==> src/rtl/pkt_checksum_append.sv <==
// Stream pass-through that appends a two's-complement checksum beat to every packet,
// so the output bytes of each packet sum to zero. It also checks packet length and counts delivered packets.
module pkt_checksum_append #(
    parameter int DATA_WIDTH = 8,
    parameter int CNT_WIDTH  = 16
) (
    input  logic                  clk,
    input  logic                  rst,
    input  logic [DATA_WIDTH-1:0] s_axis_tdata,
    input  logic                  s_axis_tvalid,
    input  logic                  s_axis_tlast,
    output logic                  s_axis_tready,
    input  logic [7:0]            exp_len,
    output logic [DATA_WIDTH-1:0] m_axis_tdata,
    output logic                  m_axis_tvalid,
    output logic                  m_axis_tlast,
    input  logic                  m_axis_tready,
    output logic                  len_err,
    output logic [CNT_WIDTH-1:0]  pkt_count
);

    typedef enum logic {
        PASS   = 1'b0,
        APPEND = 1'b1
    } state_t;

    localparam logic [CNT_WIDTH-1:0] CNT_ONE = {{(CNT_WIDTH-1){1'b0}}, 1'b1};

    state_t                state_q, state_d;
    logic [DATA_WIDTH-1:0] tdata_q, tdata_d;
    logic                  tvalid_q, tvalid_d;
    logic                  tlast_q, tlast_d;
    logic [DATA_WIDTH-1:0] sum_q, sum_d;
    logic [DATA_WIDTH-1:0] chk_q, chk_d;
    logic [7:0]            beat_cnt_q, beat_cnt_d;
    logic [7:0]            exp_len_q, exp_len_d;
    logic                  len_err_q, len_err_d;
    logic [CNT_WIDTH-1:0]  pkt_count_q, pkt_count_d;

    logic                  out_free;
    logic                  in_fire;
    logic                  out_fire;
    logic [7:0]            beat_cnt_inc;
    logic [7:0]            exp_len_cur;
    logic [DATA_WIDTH-1:0] sum_next;

    assign out_free      = !tvalid_q || m_axis_tready;
    assign s_axis_tready = (state_q == PASS) && out_free && !rst;
    assign in_fire       = s_axis_tvalid && s_axis_tready;
    assign out_fire      = tvalid_q && m_axis_tready;
    assign beat_cnt_inc  = (beat_cnt_q == 8'hFF) ? 8'hFF : beat_cnt_q + 8'd1;
    // A zero beat count marks the first beat, so exp_len is taken live only then.
    assign exp_len_cur   = (beat_cnt_q == 8'd0) ? exp_len : exp_len_q;
    assign sum_next      = sum_q + s_axis_tdata;

    always_comb begin
        state_d     = state_q;
        tdata_d     = tdata_q;
        tvalid_d    = tvalid_q;
        tlast_d     = tlast_q;
        sum_d       = sum_q;
        chk_d       = chk_q;
        beat_cnt_d  = beat_cnt_q;
        exp_len_d   = exp_len_q;
        len_err_d   = 1'b0;
        pkt_count_d = pkt_count_q;

        if (out_fire && tlast_q) begin
            pkt_count_d = pkt_count_q + CNT_ONE;
        end

        case (state_q)
            PASS: begin
                if (in_fire) begin
                    tdata_d    = s_axis_tdata;
                    tvalid_d   = 1'b1;
                    tlast_d    = 1'b0;
                    sum_d      = sum_next;
                    beat_cnt_d = beat_cnt_inc;
                    exp_len_d  = exp_len_cur;
                    if (s_axis_tlast) begin
                        chk_d     = '0 - sum_next;
                        len_err_d = (exp_len_cur != 8'd0) && (beat_cnt_inc != exp_len_cur);
                        state_d   = APPEND;
                    end
                end else if (out_free) begin
                    tvalid_d = 1'b0;
                    tlast_d  = 1'b0;
                end
            end
            APPEND: begin
                if (out_free) begin
                    tdata_d    = chk_q;
                    tvalid_d   = 1'b1;
                    tlast_d    = 1'b1;
                    sum_d      = '0;
                    beat_cnt_d = 8'd0;
                    state_d    = PASS;
                end
            end
            default: state_d = PASS;
        endcase
    end

    always_ff @(posedge clk) begin
        if (rst) begin
            state_q     <= PASS;
            tdata_q     <= '0;
            tvalid_q    <= 1'b0;
            tlast_q     <= 1'b0;
            sum_q       <= '0;
            chk_q       <= '0;
            beat_cnt_q  <= 8'd0;
            exp_len_q   <= 8'd0;
            len_err_q   <= 1'b0;
            pkt_count_q <= '0;
        end else begin
            state_q     <= state_d;
            tdata_q     <= tdata_d;
            tvalid_q    <= tvalid_d;
            tlast_q     <= tlast_d;
            sum_q       <= sum_d;
            chk_q       <= chk_d;
            beat_cnt_q  <= beat_cnt_d;
            exp_len_q   <= exp_len_d;
            len_err_q   <= len_err_d;
            pkt_count_q <= pkt_count_d;
        end
    end

    assign m_axis_tdata  = tdata_q;
    assign m_axis_tvalid = tvalid_q;
    assign m_axis_tlast  = tlast_q;
    assign len_err       = len_err_q;
    assign pkt_count     = pkt_count_q;

endmodule

==> config.mk <==
export PLATFORM = ihp-sg13g2
export DESIGN_NAME = pkt_checksum_append
export DESIGN_NICKNAME = d
export VERILOG_FILES = /design/src/rtl/pkt_checksum_append.sv
export SDC_FILE = /design/constraint.sdc
export NUM_CORES = 1
export LEC_CHECK = 0
export BUFFER_PORTS_ARGS = -buffer_cell sg13g2_buf_2
export CAP_MARGIN = 10
export CORE_ASPECT_RATIO = 0.75
export CORE_UTILIZATION = 64
export DETAILED_ROUTE_END_ITERATION = 10
export PLACE_DENSITY = 0.9
export SETUP_SLACK_MARGIN = 0.2
export SYNTH_ARGS = -nofsm -noshare
export SYNTH_HDL_FRONTEND = slang
export SYNTH_SLANG_ARGS = --single-unit
export TNS_END_PERCENT = 50
==> constraint.sdc <==
create_clock -name clk -period 3.8 [get_ports clk]
set_clock_uncertainty 0.15 [all_clocks]
set_input_delay 0.19 -clock clk [delete_from_list [all_inputs] [get_ports clk]]
set_output_delay 0.19 -clock clk [all_outputs]
set_load 0.005 [all_outputs]
; Yosys cells after proc, flatten, opt, wreduce, memory -nomap -nowiden
; Cells that the tools add are included.
[classes]
eq_ne = 5
mux = 20
bitwise = 3
add_sub_neg = 4
reduce_logical = 16
[op_table]
columns = op, count
row1 = 2-to-1 mux 8 bit, 7
row2 = case mux 8 bit (2 select lines), 3
row3 = "adder 16 x 1 -> 16 bit, second input constant", 1
row4 = "adder 8 x 1 -> 8 bit, second input constant", 1
row5 = adder 8 bit, 1
row6 = "== test 8 bit, second input constant", 1
row7 = logical NOT 8 bit, 1
row8 = != test 8 bit, 1
row9 = nonzero test 8 bit, 1
row10 = "subtractor 1 x 8 -> 8 bit, first input constant", 1
row11 = 2-to-1 mux 1 bit, 7
row12 = logical AND 1 bit, 6
row13 = case mux 1 bit (2 select lines), 3
row14 = AND reduction 2 bit, 3
row15 = OR reduction 4 bit, 1
row16 = "!= test 3 bit, second input constant", 1
row17 = inverter 1 bit, 3
row18 = AND reduction 3 bit, 1
row19 = logical NOT 1 bit, 2
row20 = "!= test 2 x 1 -> 1 bit, second input constant", 1
row21 = "!= test 2 bit, second input constant", 1
row22 = logical OR 1 bit, 1
[totals]
reg_bits = 60
in_bits = 21
word_cells = 58
output_inout_bits = 28

; Logic depth before layout (Yosys ltp)
; Gate-level depths: netlist of run 1.
[depth]
depth_word = 7
mapped_depth = 11
mapped_depth_nobuf = 8

; Worst setup path after synthesis of run 1
; No wires, ideal clock.
[synth_path]
path_kind = register to register
startpoint = register tvalid_q, in the netlist m_axis_tvalid
endpoint = register pkt_count_q[14], in the netlist pkt_count[14]
period_less_slack_ns = 1.822
path_stages_with_launch = 11
path_buffers = 2
setup_time_ns = 0.118
t_arrival_ns = 1.554
required_time_ns = 3.532
path_slack_ns = 1.978
cell_sequence = dfrbpq_1 -> nand4_1 -> nor3_2 -> and4_1 -> buf_8 -> and4_1 -> buf_8 -> nand4_1 -> nor2_2 -> nand2_2 -> mux2_1
[synth_between]
elab_chain_len = 2
[synth_lines]
columns = item, line
row1 = "start, declared", 31  ; logic tvalid_q, tvalid_d;
row2 = "start signal, assigned", 120  ; tvalid_q <= tvalid_d;
row3 = logical AND 1 bit, 50  ; assign out_fire = tvalid_q && m_axis_tready;
row4 = logical AND 1 bit, 68  ; if (out_fire && tlast_q) begin
row5 = "end signal, assigned", 127  ; pkt_count_q <= pkt_count_d;
row6 = "end, declared", 38  ; logic [CNT_WIDTH-1:0] pkt_count_q, pkt_count_d;
; No other way between the ends.
; A chain may end at the register's enable or synchronous reset.

; Worst setup path in the final report of run 1
[layout_path]
startpoint = input m_axis_tready
endpoint = register pkt_count_q[14], in the netlist pkt_count[14]
[layout_between]
elab_chain_len = 2
[layout_lines]
columns = item, line
row1 = "start, declared", 17  ; input logic m_axis_tready,
row2 = logical AND 1 bit, 50
row3 = logical AND 1 bit, 68
; No other way between the ends.

==> metrics.txt, run 1 <==
WP data arrival=about 2.1 ns; Yosys cell types=33; max-fanout violation count=1; initial antenna violation count=0; Req. time, crit path=roughly 3.9 ns; total wire length=14.1 mm; Slowest cell on crit path=dlygate4sd3_1; first-pass GRT wire length=about 23 mm; PnR worst setup slack=~1.7 ns; I/O pin cnt=49; synthesized area per cell=14.5 um2; largest net degree at the start of global routing=17; Iter 0 DRT Violations=between 200 and 300; max incr delay on CP=about 0.35 ns; RSZ-0062 raised after global routing=no; core area=roughly 11000 um2; Clock Sinks=60; # Max-Cap Violations=0; Routed WL per cell=around 23 um; GR Util All Layers=0.100; post-place setup slack=1.81 ns; cell type with the largest total area after synthesis=dfrbpq_1; antenna diode count=0; max-slew violations=0; routability cong.=~0.52; Synth Instances=490; Die Span X=about 160 um; Via density=6.12; layout cell share with drive strength beyond 1=0.112; fin nets=~630; vias=~3800; Yosys reg bits=60; cell area after synthesis=around 7000 um2; leak pwr=roughly 180 nW; critical path cell sequence=dlygate4sd3_1, buf_2, nand4_1, nor3_2, and4_1, and4_1, nand4_1, nor2_2, nand2_2, mux2_1; vias in the first global route=between 3000 and 4000; Area contributors post-synth=dfrbpq_1 (41%), nor2_1 (6.2%), nand2_1 (5.2%), xnor2_1 (4.9%), a21oi_1 (4.9%); CP endpoint kind=flip-flop; drt first pass iters=4; peak supply drop=between 2 and 3 mV; TAP cells=0; Die H=126 um; failing checks=fanout limit; Final Hold Fails=0; Least-Margin Pin Slew=~0.29 ns; drt drc=0; Starting Density=0.675; GRT Residual Overflow=0; type of origin of the critical path=primary input; DRT antenna net count=0; pwr dens=186 nW/um2; most frequent cell after synthesis=nor2_1; sequential area share after synthesis=0.414; Slew headroom=0.884; Worst-Skew Late Latency=0.33 ns; clk buf depth=2; Layout Area Growth over Synthesis=18.6%; worst-path fanout max=4; post-synth top area share=0.414; final core occ=0.801; Final Cycle Share=0.547; H-Tree Depth=4; cts bufs inserted=17; Setup crit start=m_axis_tready; Worst-path clk slew=around 0.030 ns; # port buffers=48; synth warn=1; Final Setup Violations=0; clk root buf=buf_4; worst min path class=primary input to flip-flop; hold_sp=s_axis_tdata[0]; crit path time final=slightly above 2 ns; Site Rows=23; CTS tree=done; Primary FF master, synth=dfrbpq_1; Max Clock Freq=481 MHz; hpwl dp=10.7 mm; Critical R2R Launch=sum_q[1]$_SDFFE_PP0P_; Die ar.=19800 um2; sum of negative setup slack=0 ns; commonest cells in the netlist=nor2_1 (61), dfrbpq_1 (60), nand2_1 (51), a21oi_1 (38), buf_1 (35); Post-CTS Setup Inserts=0; Crit Path Class=primary input to flip-flop; result of the run=finished with violations
## metal layers
layer | up-vias | GRT usage | routed length [um]
Metal5 | - | 0 | 0
Metal3 | 154 | 0.158 | 6160
Metal2 | 1692 | 0.250 | 7120
Metal1 | 1916 | - | -
Metal4 | 0 | 0.00346 | 801
## area by class of cell
cell class                 instances  area, um2
multi-input combinational        371       3720
sequential                        60       2940
fill                             425       2090
timing repair buffer              87        827
tie                               60        435
clock buffer                      17        392
inverter                          16       87.1
clock inverter                     4       21.8
## state kept, by name, summed over array words and instances, names as in the netlist
signal	count
pkt_count	16
beat_cnt_q	8
chk_q	8
exp_len_q	8
m_axis_tdata	8
sum_q	8
len_err	1
m_axis_tlast	1
m_axis_tvalid	1
state_q	1
## cell families (layout without fill, tap and decap cells)
kind of cell	Yosys count	count (layout)	synth area share
other cells	1	60	0.00102
flops	60	60	0.414
simple gates	223	223	0.274
xor+xnor	38	38	0.0777
buf+inv	58	124	0.0611
mux	13	13	0.0332
compound gates	97	97	0.139
## report_power, final
group | switching, mW | internal [mW]
sequential | 0.0132 | 0.885
combinational | 0.0922 | 0.0681
clock | 0.188 | 0.320
## stage by stage
stage	hold WS, ns	area, um2	total power, mW	cells
finish	0.0305	8420	1.57	615
CTS	0.0124	8420	1.57	615
floorplan	0.124	7530	1.01	549
global placement	0.134	7810	1.05	582
global route	0.0165	8420	1.62	615
detailed placement	0.139	7810	1.05	582
## worst paths after layout
| kind | to | slack (ns) | cells after the start |
|---|---|---|---|
| worst max-delay path | pkt_count[14]$_SDFFE_PP0P_ | 1.72 | 10 |
| worst min-delay path | sum_q[0]$_SDFFE_PP0P_ | 0.03 | 4 |
| worst max register to register | chk_q[7]$_SDFFE_PP0P_ | 1.80 | 8 |
| worst min register to register | chk_q[4]$_SDFFE_PP0P_ | 0.15 | 2 |
## critical path, delay by kind of cell
family / cells / cell delay [ns]
mux: 1 / 0.14
simple gates: 7 / 1.38
buf+inv: 2 / 0.43
## layout by cell type, fill, tap and decap left out
| master | Yosys | final |
|---|---|---|
| nor2_1 | 61 | 61 |
| dfrbpq_1 | 60 | 60 |
| tiehi | 1 | 60 |
| nand2_1 | 51 | 51 |
| buf_2 | 5 | 48 |
| a21oi_1 | 38 | 38 |
| o21ai_1 | 33 | 33 |
| buf_1 | 35 | 27 |
| xnor2_1 | 24 | 24 |
| nor3_1 | 23 | 23 |
| inv_1 | 16 | 20 |
| nand3_1 | 17 | 17 |
| buf_8 | 2 | 16 |
| a221oi_1 | 14 | 14 |
| xor2_1 | 14 | 14 |
| and2_1 | 13 | 13 |
| mux2_1 | 13 | 13 |
| dlygate4sd3_1 | 0 | 12 |
| nor2b_1 | 11 | 11 |
| nand4_1 | 10 | 10 |
| nand2b_1 | 9 | 9 |
| a22oi_1 | 6 | 6 |
| a21o_1 | 6 | 6 |
| nor4_1 | 6 | 6 |
| and3_1 | 6 | 6 |
| and4_1 | 4 | 4 |
| or3_1 | 3 | 3 |
| or4_1 | 2 | 2 |
| nand3b_1 | 2 | 2 |
| or2_1 | 1 | 1 |
| nor4_2 | 1 | 1 |
| nor3_2 | 1 | 1 |
| nor2_2 | 1 | 1 |
| nand2_2 | 1 | 1 |
| buf_4 | 0 | 1 |
## what timing repair did
item | 4_1_cts | 5_1_grt
endpoints found under the hold margin | 15 | 0
hold buffers | 12 | 0
resized for setup | 0 | 0
Power figures use the tool's default switching activity.
==> run 2, diff against run 1 <==
--- a/config.mk
+++ b/config.mk
@@ -8,9 +8,9 @@
 export BUFFER_PORTS_ARGS = -buffer_cell sg13g2_buf_2
 export CAP_MARGIN = 10
 export CORE_ASPECT_RATIO = 0.75
-export CORE_UTILIZATION = 64
+export CORE_UTILIZATION = 59
 export DETAILED_ROUTE_END_ITERATION = 10
-export PLACE_DENSITY = 0.9
+export PLACE_DENSITY = 0.84
 export SETUP_SLACK_MARGIN = 0.2
 export SYNTH_ARGS = -nofsm -noshare
 export SYNTH_HDL_FRONTEND = slang
==> constraint.sdc (replaced) <==
create_clock -name clk -period 2.1 [get_ports clk]
set_clock_uncertainty 0.15 [all_clocks]
set_input_delay 0.105 -clock clk [delete_from_list [all_inputs] [get_ports clk]]
set_output_delay 0.105 -clock clk [all_outputs]
set_load 0.005 [all_outputs]
==> run 2 against run 1 <==
  * Clock power increased by 79%
  * Highest routed layer is now Metal5
  * Critical path depth shrank 2
  * Critical path type is now flip-flop to flip-flop
  * Setup slack worse by 1.5 ns
  * Critical endpoint unchanged
  * The flow still finishes with violations (fanout limit)
  * Combinational power up 92%
  * Sequential share of layout area is 0.96 points lower
  * Via count grew 5.2%
==> metrics.txt, run 2 (synthesis gave the netlist of run 1 again) <==
result of the run=finished with violations; failing checks=fanout limit; max FFs per register=16; Final Cycle Share=0.885; sum of negative setup slack=0 ns; max-slew violations=0; fin nets=656; clk buf depth=2; drt first pass iters=5; Worst-Skew Late Latency=approximately 0.33 ns; Iter 0 DRT Violations=~350; # port buffers=48; R2R cell count=8; max-fanout violation count=1; placed cell count=a little under 600; Cell Int Power=roughly 2.3 mW; peak supply drop=about 3.5 mV; Seq pwr share=0.572; Layout Area Growth over Synthesis=22.0%; core area=around 11000 um2; Metal4 Routed Length=around 980 um; initial antenna violation count=0; Starting Density=0.620; total wire length=14.8 mm; Die H=around 130 um; FF-to-FF setup slack=about 0.24 ns; Final Hold Fails=0; PnR worst setup slack=approximately 0.24 ns; NetSw=0.529 mW; logic gate share of total power=0.108; total power draw=2.84 mW; crit path time final=between 1.5 and 2 ns; Finished Layout Cells=roughly 640; GR Util All Layers=0.0952; Routed Metal2 length=about 7.4 mm; commonest non-fill, non-tap cells in the layout=nor2_1 (60), dfrbpq_1 (60), tiehi (60), buf_2 (52), nand2_1 (50); worst min path class=primary input to flip-flop; Setup crit start=m_axis_tvalid$_SDFFE_PP0P_; Via density=6.21; Routed WL per cell=23.2 um; H-Tree Depth=4; antenna diode count=0; drt drc=0; wire length on Metal3=~6.3 mm; Setup crit end=pkt_count[14]$_SDFFE_PP0P_; routability cong.=about 0.52; layout cell share with drive strength beyond 1=0.122; FF-to-FF End=pkt_count[14]$_SDFFE_PP0P_; WP data arrival=between 1.5 and 2 ns; CP endpoint kind=flip-flop; post-place setup slack=0.156 ns; TAP cells=0; I/O pin cnt=between 40 and 50; Die ar.=21000 um2; GRT Residual Overflow=0; Least-Margin Pin Slew=approximately 0.32 ns; Final Setup Violations=0; vias=approximately 4000; pwr dens=between 300 and 400 nW/um2; fin area=roughly 8700 um2; final core occ=0.756; Req. time, crit path=~2.2 ns; hold_ws=between 0.03 and 0.04 ns; Max Clock Freq=approximately 540 MHz; first-pass GRT wire length=around 23 mm; largest net degree at the start of global routing=17; Critical R2R Launch=m_axis_tvalid$_SDFFE_PP0P_; Placement Cell Area=approximately 8000 um2; Slew headroom=0.873; worst-path fanout max=4; vias in the first global route=3815; type of origin of the critical path=flip-flop; Net Sw Frac=0.186; Die Span X=approximately 160 um; CTS tree=done; Worst-path clk slew=roughly 0.03 ns; DRT antenna net count=0; Crit Path Class=flip-flop to flip-flop; # Max-Cap Violations=0; power share of the clock group=0.320; leak pwr=between 200 and 250 nW; Clock Sinks=60; Site Rows=24; RSZ-0062 raised after global routing=yes; cts bufs inserted=17; clk root buf=buf_4; hpwl dp=between 10 and 15 mm
run 2: cell types whose count changed in the layout (fill, tap and decap cells not counted), sizes merged:
cell / previous run / this run
dlygate4sd3: 12 / 18
buf: 92 / 108
run 2: cell type report:
| cell class | count | area, um2 |
|---|---|---|
| sequential | 60 | 2940 |
| timing repair buffer | 109 | 1060 |
| inverter | 16 | 87.1 |
| clock inverter | 4 | 21.8 |
| clock buffer | 17 | 392 |
| fill | 518 | 2790 |
| tie | 60 | 435 |
| multi-input combinational | 371 | 3730 |
run 2: how the worst min path moves through the flow:
| stage | end | start | cells past startpoint |
|---|---|---|---|
| finish | chk_q[1]$_SDFFE_PP0P_ | s_axis_tdata[1] | 5 |
| detailed placement | exp_len_q[6]$_SDFFE_PP0P_ | exp_len[6] | 3 |
| global placement | exp_len_q[4]$_SDFFE_PP0P_ | exp_len[4] | 3 |
| global route | chk_q[1]$_SDFFE_PP0P_ | s_axis_tdata[1] | 5 |
| CTS | chk_q[1]$_SDFFE_PP0P_ | s_axis_tdata[1] | 5 |
| floorplan | exp_len_q[1]$_SDFFE_PP0P_ | exp_len[1] | 2 |
run 2: critical path: stages (launching register included):
cell      delay (ns)
dfrbpq_1        0.21
nand4_1         0.19
nor3_2          0.18
and4_2          0.23
and4_2          0.23
nand4_1         0.20
nor2_2          0.13
nand2_2         0.08
mux2_1          0.13
run 2: power by group through the flow:
stage	clock, mW	sequential [mW]	combinational (mW)
4_1_cts	0.927	1.63	0.293
6_report	0.911	1.63	0.308
3_5_place_dp	0	1.64	0.270
3_3_place_gp	0	1.64	0.261
5_1_grt	0.983	1.63	0.340
2_1_floorplan	0	1.63	0.201
run 2: repair_timing:
item	CTS	global route
setup buffers	1	12
hold endpoints to repair	27	0
hold buffers	18	0
pin swaps	2	8
gates resized for setup	0	4
endpoints found under the setup margin	3	12
run 2: metal layers:
| metal | global-route usage | vias to the layer above | part of all wire |
|---|---|---|---|
| Metal1 | - | 1952 | - |
| Metal2 | 0.239 | 1806 | 0.50 |
| Metal3 | 0.150 | 189 | 0.43 |
| Metal4 | 0.00106 | 10 | 0.067 |
| Metal5 | 0 | - | 0.0036 |
==> run 3, diff against run 2 <==
==> constraint.sdc (replaced) <==
create_clock -name clk -period 2.1 [get_ports clk]
set_clock_uncertainty 0.15 [all_clocks]
set_input_delay 0.315 -clock clk [delete_from_list [all_inputs] [get_ports clk]]
set_output_delay 0.315 -clock clk [all_outputs]
set_load 0.005 [all_outputs]
==> run 3 against run 2 <==
  * The run still ends with fanout limit unresolved
  * Total power shrank 0.53%
  * Sequential power is essentially flat
  * Critical path depth grew 1
  * Global-route usage shrank 0.58 points
  * Critical endpoint is now len_err$_SDFF_PP0_
==> metrics.txt, run 3 (synthesis gave the netlist of run 1 again) <==
worst-path fanout max=6; fin nets=640; PnR worst setup slack=between 0.2 and 0.3 ns; Layout Area Growth over Synthesis=18.6%; Site Rows=24; Top delay family on crit path=simple AND/OR/NAND/NOR gates; Clock Sinks=60; # Max-Cap Violations=0; type of origin of the critical path=flip-flop; max-fanout violation count=1; Finished Layout Cells=just over 600; Die ar.=~21000 um2; CP bufs+invs=1; worst min path class=primary input to flip-flop; Slowest cell on crit path=dfrbpq_1; layout cell share with drive strength beyond 1=0.124; post-place setup slack=0.0655 ns; placed cell count=between 500 and 600; Worst-path clk slew=about 0.030 ns; Seq pwr share=0.575; R2R cell count=9; result of the run=finished with violations; H-Tree Depth=4; FF-to-FF End=len_err$_SDFF_PP0_; Max Clock Freq=approximately 550 MHz; Routed WL per cell=22.2 um; CTS tree=done; max incr delay on CP=0.23 ns; commonest non-fill, non-tap cells in the layout=nor2_1 (61), tiehi (60), dfrbpq_1 (58), buf_2 (51), nand2_1 (50); CP endpoint kind=flip-flop; logic gate share of total power=0.101; clk root buf=buf_4; final core occ=0.735; DRT antenna net count=0; Final Setup Violations=0; Cell Int Power=roughly 2.3 mW; clk buf depth=2; routability cong.=0.503; GR Util All Layers=0.0894; I/O pin cnt=49; vias in the first global route=between 3000 and 4000; drt first pass iters=4; Slew headroom=0.894; initial antenna violation count=0; GRT Residual Overflow=0; Die H=between 100 and 150 um; sum of negative setup slack=0 ns; Starting Density=0.620; core area=around 11000 um2; critical path cell sequence=nor4_1, nand2_1, buf_1, mux2_1, xnor2_1, nor3_1, a21oi_1, a21oi_1, a221oi_1; Crit Path Class=flip-flop to flip-flop; total wire length=13.8 mm; FF-to-FF setup slack=0.27 ns; power share of the clock group=0.323; fin area=8420 um2; Final Cycle Share=0.870; WP data arrival=1.87 ns; leak pwr=~240 nW; peak supply drop=5.98 mV; Least-Margin Pin Slew=roughly 0.27 ns; most frequent CP cell=a21oi_1; TAP cells=0; crit path time final=1.83 ns; Placement Cell Area=slightly below 8000 um2; # port buffers=48; hold_sp=exp_len[6]; max-slew violations=0; largest net degree at the start of global routing=17; hold-critical path depth=3; failing checks=fanout limit; max FFs per register=16; Critical R2R Launch=beat_cnt_q[3]$_SDFFE_PP0P_; Worst Hold Path EP=exp_len_q[6]$_SDFFE_PP0P_; Via density=approximately 5.9; Final Hold Fails=0; Req. time, crit path=approximately 2.1 ns; antenna diode count=0; RSZ-0062 raised after global routing=yes; Die Span X=162 um; Iter 0 DRT Violations=254; first-pass GRT wire length=approximately 22 mm; NetSw=roughly 0.53 mW; hpwl dp=about 11 mm; Worst-Skew Late Latency=0.33 ns; Net Sw Frac=0.186; vias=around 3700; cts bufs inserted=17; commonest non-fill, non-tap cell in the layout=nor2_1; pwr dens=about 340 nW/um2; drt drc=0
[run 3: final cells by class]
cell class / count / area [um2]
multi-input cells: 371 / 3730
fillers: 522 / 3030
flip-flops and latches: 60 / 2940
repair buffers: 93 / 811
tie cells: 60 / 435
clock buffers: 17 / 392
inverters: 16 / 87.1
clock inverters: 4 / 21.8
[run 3: what timing repair did]
item	CTS	global route
pin swaps	1	9
hold endpoints to repair	3	2
hold buffers	2	2
setup buffers	2	8
resized for setup	0	4
setup endpoints to repair	1	11
[run 3: worst max path at each step]
stage | from | end | slack (ns) | depth (start not counted)
floorplan | m_axis_tready | pkt_count[14]$_SDFFE_PP0P_ | 0.21 | 10
detailed placement | s_axis_tdata[1] | chk_q[7]$_SDFFE_PP0P_ | 0.07 | 9
global placement | s_axis_tdata[1] | chk_q[7]$_SDFFE_PP0P_ | 0.17 | 9
finish | beat_cnt_q[3]$_SDFFE_PP0P_ | len_err$_SDFF_PP0_ | 0.27 | 9
global route | sum_q[1]$_SDFFE_PP0P_ | chk_q[7]$_SDFFE_PP0P_ | 0.16 | 12
CTS | sum_q[1]$_SDFFE_PP0P_ | chk_q[7]$_SDFFE_PP0P_ | 0.23 | 8
[run 3: routing by layer]
layer	wire length, um	vias up	track usage
Metal1	-	1927	-
Metal5	19	-	0
Metal3	6160	79	0.146
Metal2	7230	1674	0.219
Metal4	352	4	0
[run 3: worst min-delay path, stage by stage]
cell	delay (ns)
buf_2	0.07
nand2_1	0.03
o21ai_1	0.04
[run 3: power groups by stage]
stage	sequential [mW]	clock [mW]	combinational, mW
floorplan	1.63	0	0.201
global placement	1.64	0	0.259
detailed placement	1.64	0	0.268
CTS	1.63	0.928	0.274
global route	1.63	0.986	0.318
finish	1.63	0.915	0.287
[run 3: through the flow]
stage | total power [mW] | hold WS, ns
after floorplan | 1.83 | 0.124
after global placement | 1.90 | 0.136
after detailed placement | 1.91 | 0.140
after CTS | 2.83 | 0.00117
after global routing | 2.93 | 0.0103
final | 2.83 | 0.0156
